### config.mk
export PLATFORM = ihp-sg13g2
export DESIGN_NAME = id_stage
export DESIGN_NICKNAME = d
export VERILOG_FILES = /design/src/rtl/pipeline_pkg.sv /design/src/rtl/register_file.sv /design/src/rtl/id_stage.sv
export SDC_FILE = /design/constraint.sdc
export NUM_CORES = 2
export LEC_CHECK = 0
export BUFFER_PORTS_ARGS = -buffer_cell sg13g2_buf_2
export CAP_MARGIN = 30
export CORE_MARGIN = 20
export CORE_UTILIZATION = 62
export DETAILED_ROUTE_END_ITERATION = 8
export PLACE_DENSITY = 0.86
export SYNTH_ARGS = -nofsm -noshare
export SYNTH_HDL_FRONTEND = slang
export SYNTH_SLANG_ARGS = --single-unit
### constraint.sdc
create_clock -name clock -period 23.9 [get_ports clock]
set_clock_uncertainty 0.1 [all_clocks]
set_input_delay 4.78 -clock clock [delete_from_list [all_inputs] [get_ports clock]]
set_output_delay 4.78 -clock clock [all_outputs]
set_load 0.05 [all_outputs]
### src/rtl/pipeline_pkg.sv
// pipeline_pkg: opcodes, ALUOp encodings, control bundle and decode shared by the pipeline.
package pipeline_pkg;
   localparam int REG_IDX_W = 5;
   localparam logic [5:0] OP_RTYPE = 6'b000000;
   localparam logic [5:0] OP_LW    = 6'b100011;
   localparam logic [5:0] OP_SW    = 6'b101011;
   localparam logic [5:0] OP_BEQ   = 6'b000100;
   localparam logic [5:0] OP_ADDI  = 6'b001000;
   typedef enum logic [1:0] {
      ALUOP_ADD   = 2'b00,
      ALUOP_SUB   = 2'b01,
      ALUOP_FUNCT = 2'b10
   } aluop_e;
   typedef struct packed {
      logic   reg_dst;
      logic   alu_src;
      logic   mem_to_reg;
      logic   reg_write;
      logic   mem_read;
      logic   mem_write;
      logic   branch;
      aluop_e alu_op;
   } ctrl_t;
   function automatic ctrl_t decode(input logic [5:0] op);
      ctrl_t c;
      c = '{default: '0, alu_op: ALUOP_ADD};
      case (op)
         OP_RTYPE: begin c.reg_dst = 1'b1; c.reg_write = 1'b1; c.alu_op = ALUOP_FUNCT; end
         OP_LW:    begin c.alu_src = 1'b1; c.mem_to_reg = 1'b1; c.reg_write = 1'b1; c.mem_read = 1'b1; end
         OP_SW:    begin c.alu_src = 1'b1; c.mem_write = 1'b1; end
         OP_BEQ:   begin c.branch = 1'b1; c.alu_op = ALUOP_SUB; end
         OP_ADDI:  begin c.alu_src = 1'b1; c.reg_write = 1'b1; end
         default:  c = '{default: '0, alu_op: ALUOP_ADD};
      endcase
      return c;
   endfunction
endpackage

### src/rtl/register_file.sv
// register_file: r0-hardwired register array, two combinational reads, one posedge write, async clear.
module register_file
   import pipeline_pkg::*;
#(
   parameter int REG_COUNT  = 32,
   parameter int DATA_WIDTH = 32
) (
   input  logic                  clock,
   input  logic                  reset,
   input  logic                  we,
   input  logic [REG_IDX_W-1:0]  waddr,
   input  logic [DATA_WIDTH-1:0] wdata,
   input  logic [REG_IDX_W-1:0]  raddr_a,
   input  logic [REG_IDX_W-1:0]  raddr_b,
   output logic [DATA_WIDTH-1:0] rdata_a,
   output logic [DATA_WIDTH-1:0] rdata_b
);
   logic [DATA_WIDTH-1:0] regs_q [REG_COUNT];
   logic [DATA_WIDTH-1:0] regs_d [REG_COUNT];
   always_comb begin
      regs_d = regs_q;
      if (we && waddr != '0) regs_d[waddr] = wdata;
   end
   always_ff @(posedge clock or posedge reset) begin
      if (reset) regs_q <= '{default: '0};
      else regs_q <= regs_d;
   end
   assign rdata_a = (raddr_a == '0) ? '0 : regs_q[raddr_a];
   assign rdata_b = (raddr_b == '0) ? '0 : regs_q[raddr_b];
endmodule

### src/rtl/id_stage.sv
// id_stage: instruction decode, register-file reads, and load-use stall/bubble generation.
module id_stage
   import pipeline_pkg::*;
#(
   parameter int REG_COUNT  = 32,
   parameter int DATA_WIDTH = 32
) (
   input  logic                  clock,
   input  logic                  reset,
   input  logic [31:0]           instruction_in,
   input  logic                  reg_write_wb,
   input  logic [REG_IDX_W-1:0]  write_reg_wb,
   input  logic [DATA_WIDTH-1:0] write_data_wb,
   input  logic                  mem_read_ex,
   input  logic [REG_IDX_W-1:0]  reg_dest_l_type_ex,
   output logic [DATA_WIDTH-1:0] data_a_out,
   output logic [DATA_WIDTH-1:0] data_b_out,
   output logic [DATA_WIDTH-1:0] sign_extend_out,
   output logic [10:0]           jump_dest_out,
   output logic [REG_IDX_W-1:0]  reg_dest_r_type_out,
   output logic [REG_IDX_W-1:0]  reg_dest_l_type_out,
   output logic                  RegDst_out,
   output logic                  ALUSrc_out,
   output logic                  MemToReg_out,
   output logic                  RegWrite_out,
   output logic                  MemRead_out,
   output logic                  MemWrite_out,
   output logic                  Branch_out,
   output logic [1:0]            ALUOp_out,
   output logic                  pc_write,
   output logic                  if_id_write
);
   logic [REG_IDX_W-1:0] rs, rt;
   logic                 stall;
   ctrl_t                ctrl;
   assign rs = instruction_in[25:21];
   assign rt = instruction_in[20:16];
   register_file #(.REG_COUNT(REG_COUNT), .DATA_WIDTH(DATA_WIDTH)) u_rf (
      .clock   (clock),
      .reset   (reset),
      .we      (reg_write_wb),
      .waddr   (write_reg_wb),
      .wdata   (write_data_wb),
      .raddr_a (rs),
      .raddr_b (rt),
      .rdata_a (data_a_out),
      .rdata_b (data_b_out)
   );
   // Checks rt for every opcode; a spurious stall on a non-reading rt is harmless.
   always_comb begin
      stall = mem_read_ex && reg_dest_l_type_ex != '0 && (reg_dest_l_type_ex == rs || reg_dest_l_type_ex == rt);
      ctrl  = stall ? '{default: '0, alu_op: ALUOP_ADD} : decode(instruction_in[31:26]);
   end
   assign sign_extend_out     = {{(DATA_WIDTH-16){instruction_in[15]}}, instruction_in[15:0]};
   assign jump_dest_out       = instruction_in[10:0];
   assign reg_dest_r_type_out = instruction_in[15:11];
   assign reg_dest_l_type_out = rt;
   assign RegDst_out          = ctrl.reg_dst;
   assign ALUSrc_out          = ctrl.alu_src;
   assign MemToReg_out        = ctrl.mem_to_reg;
   assign RegWrite_out        = ctrl.reg_write;
   assign MemRead_out         = ctrl.mem_read;
   assign MemWrite_out        = ctrl.mem_write;
   assign Branch_out          = ctrl.branch;
   assign ALUOp_out           = ctrl.alu_op;
   assign pc_write            = !stall;
   assign if_id_write         = !stall;
endmodule

==> Word-level counts from Yosys, hierarchy flattened <==
Cells that the tools add are included.
{ "word_totals": {"reg_bits": 1024, "inputBits": 78, "wordCells": 77} }
{ "op_classes": {"n_lt_le_gt_ge": 4, "eq_ne": 6, "mux": 19, "bitwise": 3, "reduce_logical": 13} }
{ "ops": {"columns": ["operator", "n"], "rows": [
  ["$bwmux 1024", 1],
  ["$bmux 32 s5", 2],
  ["$mux 32", 7],
  ["$demux 32 s5", 1],
  ["$ge 6x6->1 const B", 3],
  ["$not 5->6", 3],
  ["$eq 6x6->1 const B", 2],
  ["$eq 5x5->1", 2],
  ["$logic_not 5->1", 2],
  ["$reduce_bool 5->1", 2],
  ["$mux 9", 1],
  ["$eq 6x3->1 const B", 1],
  ["$eq 6x4->1 const B", 1],
  ["$logic_not 6->1", 1],
  ["$lt 6x1->1 const B", 1],
  ["$mux 1", 6],
  ["$reduce_or 3->1", 2],
  ["$logic_and 1x1->1", 4],
  ["$pmux 2 s2", 1],
  ["$logic_not 1->1", 1],
  ["$logic_or 1x1->1", 1]
]} }

==> Longest topological paths before layout <==
{ "logic_depth": {"depth_word": 6, "depth_mapped": 9} }

==> Modules after synthesis <==
Synthesis repeated with hierarchy kept, for this count alone.
{ "hier_totals": {"cells_unflattened": 3878, "area_unflattened_um2": 100180.9} }
{ "by_module_without_submodules": {"columns": ["module", "n_inst", "cells_per_inst", "area_per_inst_um2", "seq_area_each_um2"], "rows": [
  ["register_file", 1, 3788, 99413.4, 48596.9],
  ["id_stage", 1, 90, 767.5, 0.0]
]} }

==> Worst setup path after synthesis <==
No wires, ideal clock.
{ "synth_path": {"path_type": "input-to-output", "startpoint": "in instruction_in[16]", "endpoint": "out MemToReg_out", "arrival_time_ns": 6.040, "t_required_ns": 19.020, "setup_slack_ns": 12.980, "stages": 9, "n_path_buf": 4, "cell_sequence": "buf_8 > buf_16 > xor2_1 > nor3_2 > a22oi_1 > o21ai_1 > buf_4 > nor4_2 > buf_1"} }
{ "synth_via": {"elab_chain_len": 4} }
{ "synth_lines": {"columns": ["element", "line", "source"], "rows": [
  ["from (decl)", "id_stage.sv:10", "input logic [31:0] instruction_in,"],
  ["$eq 5x5->1", "id_stage.sv:51", "stall = mem_read_ex && reg_dest_l_type_ex != '0 && (reg_dest_l_type_ex == rs || reg_dest_l_type_ex == rt);"],
  ["$logic_or 1x1->1", "id_stage.sv:51", null],
  ["$logic_and 1x1->1", "id_stage.sv:51", null],
  ["$mux 9", "id_stage.sv:52", "ctrl = stall ? '{default: '0, alu_op: ALUOP_ADD} : decode(instruction_in[31:26]);"],
  ["to (decl)", "id_stage.sv:24", "output logic MemToReg_out,"]
]} }
No other way between the ends.

==> Worst setup path after layout <==
{ "layout_path": {"startpoint": "in instruction_in[21]", "endpoint": "out data_a_out[5]"} }
{ "layout_via": {"elab_chain_len": 5} }
{ "layout_lines": {"columns": ["element", "line", "source"], "rows": [
  ["$not 5->6 (not written as such)", "register_file.sv:28", "assign rdata_a = (raddr_a == '0) ? '0 : regs_q[raddr_a];"],
  ["$bmux 32 s5", "register_file.sv:28", null],
  ["$mux 32 (not written as such) (2 in a row)", "register_file.sv:28", null],
  ["$mux 32 *", "register_file.sv:28", null],
  ["to (decl)", "id_stage.sv:16", "output logic [DATA_WIDTH-1:0] data_a_out,"]
]} }
Every way passes the cells marked *; elsewhere a longest branch is shown, timed or not. The select of a mux whose other input is x is not followed.

==> results.sh <==
export IMPL_seq_area_um2=48600
export IMPL_rsz0062_at_grt="false"
export IMPL_synth_seq_cells=992
export IMPL_critPathMaxFanout=8
export IMPL_end_kind="output pin"
export IMPL_arrival_ns=8.05
export IMPL_critical_path_class="in2out"
export IMPL_worst_pin_slew_ns=0.957
export IMPL_vias=35600
export IMPL_syn2layout_area_growth_pct=6.22
export IMPL_grt_pass1_wl_mm=317
export IMPL_io_pin_count=206
export IMPL_hold_viol_final=0
export IMPL_route_metal3_wl_mm=101
export IMPL_timing_fmax_ghz=0.0773
export IMPL_fillers=6396
export IMPL_cts_resized=0
export IMPL_finish_net_count=4278
export IMPL_setup_viol=0
export IMPL_yosysTopAreaCell="dfrbpq_1"
export IMPL_dp_slack_ns=11.07
export IMPL_maxCapViolCount=0
export IMPL_cp_required_ns=19.02
export IMPL_syn_inst=3729
export IMPL_grt_max_degree=19
export IMPL_core_area_um2=162000
export IMPL_synth_cell_types=33
export IMPL_tap_cells=0
export IMPL_synth_compound_area_frac=0.0263
export IMPL_clk_latency_ns=0.40
export IMPL_drv_fanout=1
export IMPL_synth_simple_area_share=0.0218
export IMPL_synthMuxAreaShare=0.390
export IMPL_dp_hpwl_mm=158
export IMPL_fp_dieH_um=444
export IMPL_status="complete, but fails checks"
export IMPL_post_route_min_period_ns=12.93
export IMPL_place_area_um2=99400
export IMPL_grt_pass1_vias=36100
export IMPL_die_x_um=444
export IMPL_slew_limit_headroom=0.618
export IMPL_syn_nets=3807
export IMPL_synthXorXnorAreaFrac=0.00144
export IMPL_grt_use_total=0.140
export IMPL_ant_nets=0
export IMPL_syn_avg_cell_area_um2=27.1
export IMPL_finish_instance_area_um2=107000
export IMPL_timing_final_ws_setup_ns=10.97
export IMPL_metal2_length_mm=107
export IMPL_clockRootBuffer="buf_16"
export IMPL_route_detailed_drc=0
export IMPL_wl_metal4_mm=11.2
export IMPL_start_kind="primary input"
export IMPL_grt_ovfl_total=0
export IMPL_violations="fanout limit"
export IMPL_routedWlPerCell_um=52.3
export IMPL_largest_register_ffs=992
export IMPL_period_share=0.541
export IMPL_netlist_area_um2=101000
export IMPL_powerDensity_nw_per_um2=47.8
export IMPL_top_regs="u_rf.regs_q x992"
export IMPL_synth_comb_area_leader="multiplexers"
export IMPL_yosys_warnings=1
export IMPL_die_area_um2=197000
export IMPL_totalNegativeSetupSlack_ns=0
export IMPL_drive_gt1_frac=0.0814
export IMPL_initial_utilization=0.625
export IMPL_drv_slew=0
export IMPL_place_congestion=0.507
export IMPL_yosysSeqAreaShare=0.480
export IMPL_cts_hold_buf=0
export IMPL_wirelength_mm=220
export IMPL_cts_inserted_buffers=173
export IMPL_htree_levels=5
export IMPL_min_path_type="reg2reg"
export IMPL_numPortBuffers=141
export IMPL_cts_tree="done"
export IMPL_top_layer="Metal5"
export IMPL_multi_input_area_um2=44500
export IMPL_avgViaCountPerCell=8.46
export IMPL_cts_clk_slew_worst_paths_ns=0.02
export IMPL_ir_drop_uv=814
export IMPL_rows=106
export IMPL_clock_path_buffers=4
export IMPL_first_pass_iters=5
export IMPL_synth_area_leaders="dfrbpq_1 (48%), mux2_1 (22%), mux4_1 (17%), buf_8 (3.3%), a22oi_1 (1.5%)"
export IMPL_p_leak_nw=4340
export IMPL_regMostFlops="u_rf.regs_q"
export IMPL_cts_sinks=992
export IMPL_synth_top_flop_cell="dfrbpq_1"
export IMPL_antennaDiodeCount=0
export IMPL_synth_top_area_frac=0.480
export IMPL_antenna_found_initial=1
export IMPL_drtIter0Drc=2758
export IMPL_cts_setup_buffers=0
export IMPL_fin_util=0.664
power breakdown:
group          total (mW)  switching [mW]  internal [mW]
Clock                1.61           0.526           1.08
Combinational       0.683           0.282          0.400
Sequential           2.84           0.176           2.67
Total                5.13           0.984           4.14
cell usage after synthesis (3+ instances only):
cell / instances
buf_4: 79
a221oi_1: 25
or3_1: 3
nor3_2: 8
buf_8: 143
buf_16: 29
nand3_1: 10
nand2b_2: 3
dfrbpq_1: 992
nor3_1: 10
mux2_1: 1213
nor2_1: 34
buf_1: 202
and2_1: 4
nand2_2: 3
a21oi_1: 26
mux4_1: 458
a22oi_1: 142
xor2_1: 10
o21ai_1: 57
or2_2: 4
inv_1: 22
nand3b_1: 4
nand2_1: 131
buf_2: 72
nor2b_1: 24
nand2b_1: 10
final cells by class:
cell class | instances | share of cell area
repair buffers | 821 | 0.0578
clock buffers | 177 | 0.0747
inverters | 22 | 0.00111
multi-input cells | 2190 | 0.414
flip-flops and latches | 992 | 0.452
cell usage in the layout (no fill, tap or decap), drive strengths merged:
cell | synthesis | routed
mux4 | 458 | 458
a21oi | 26 | 26
buf | 525 | 998
nand4 | 2 | 2
and2 | 4 | 4
nand3 | 10 | 10
a221oi | 25 | 25
nor4 | 2 | 2
nand2 | 134 | 134
nand3b | 4 | 4
nor2 | 36 | 36
a22oi | 142 | 142
nor2b | 26 | 26
mux2 | 1213 | 1213
nor3 | 18 | 18
dfrbpq | 992 | 992
o21ai | 57 | 57
nand2b | 13 | 13
or3 | 3 | 3
inv | 22 | 22
or4 | 1 | 1
xor2 | 10 | 10
or2 | 6 | 6
metal layers:
| layer | vias to the layer above | global-route usage |
|---|---|---|
| Metal5 | - | 0 |
| Metal1 | 16300 | - |
| Metal2 | 17800 | 0.334 |
| Metal3 | 1450 | 0.231 |
| Metal4 | 35 | 0.00752 |
critical path, cell delays in order:
cell and delay (ns):
buf_2 0.14, buf_1 0.23, buf_1 0.25, buf_1 0.26, buf_1 0.27, buf_1 0.23, buf_1 0.26, buf_1 0.34
buf_1 0.36, mux4_1 0.31, mux4_1 0.20, nand2_1 0.05, nand2_1 0.15, buf_2 0.19
cell families after synthesis:
| family | Yosys count |
|---|---|
| xor gates and xnor gates | 10 |
| AOI/OAI and AO/OA | 250 |
| and+or+nand+nor | 259 |
| muxes | 1671 |
| buffers and inverters | 547 |
| DFF | 992 |
per-stage QoR:
step	hold slack, ns	cells	total power, mW
after floorplan	0.207	3729	3.50
after global placement	0.218	4025	3.49
after detailed placement	0.221	4025	3.51
after CTS	0.229	4202	5.11
after global routing	0.234	4202	5.24
final	0.227	4202	5.13
path summary, 6_finish.rpt:
path                                                      to  slack [ns]  depth (start not counted)                         start
worst max-delay path                           data_a_out[5]       10.97                         14            instruction_in[21]
worst min-delay path            u_rf.regs_q[944]$_DFFE_PP0P_        0.23                          1  u_rf.regs_q[944]$_DFFE_PP0P_
worst max register to register  u_rf.regs_q[301]$_DFFE_PP0P_       23.30                          1  u_rf.regs_q[301]$_DFFE_PP0P_
worst min register to register  u_rf.regs_q[944]$_DFFE_PP0P_        0.23                          1  u_rf.regs_q[944]$_DFFE_PP0P_
max in group asynchronous        u_rf.regs_q[37]$_DFFE_PP0P_       17.13                         10                         reset
min in group asynchronous       u_rf.regs_q[248]$_DFFE_PP0P_        4.60                          2                         reset
No activity file was read; power rests on OpenSTA's default activity.
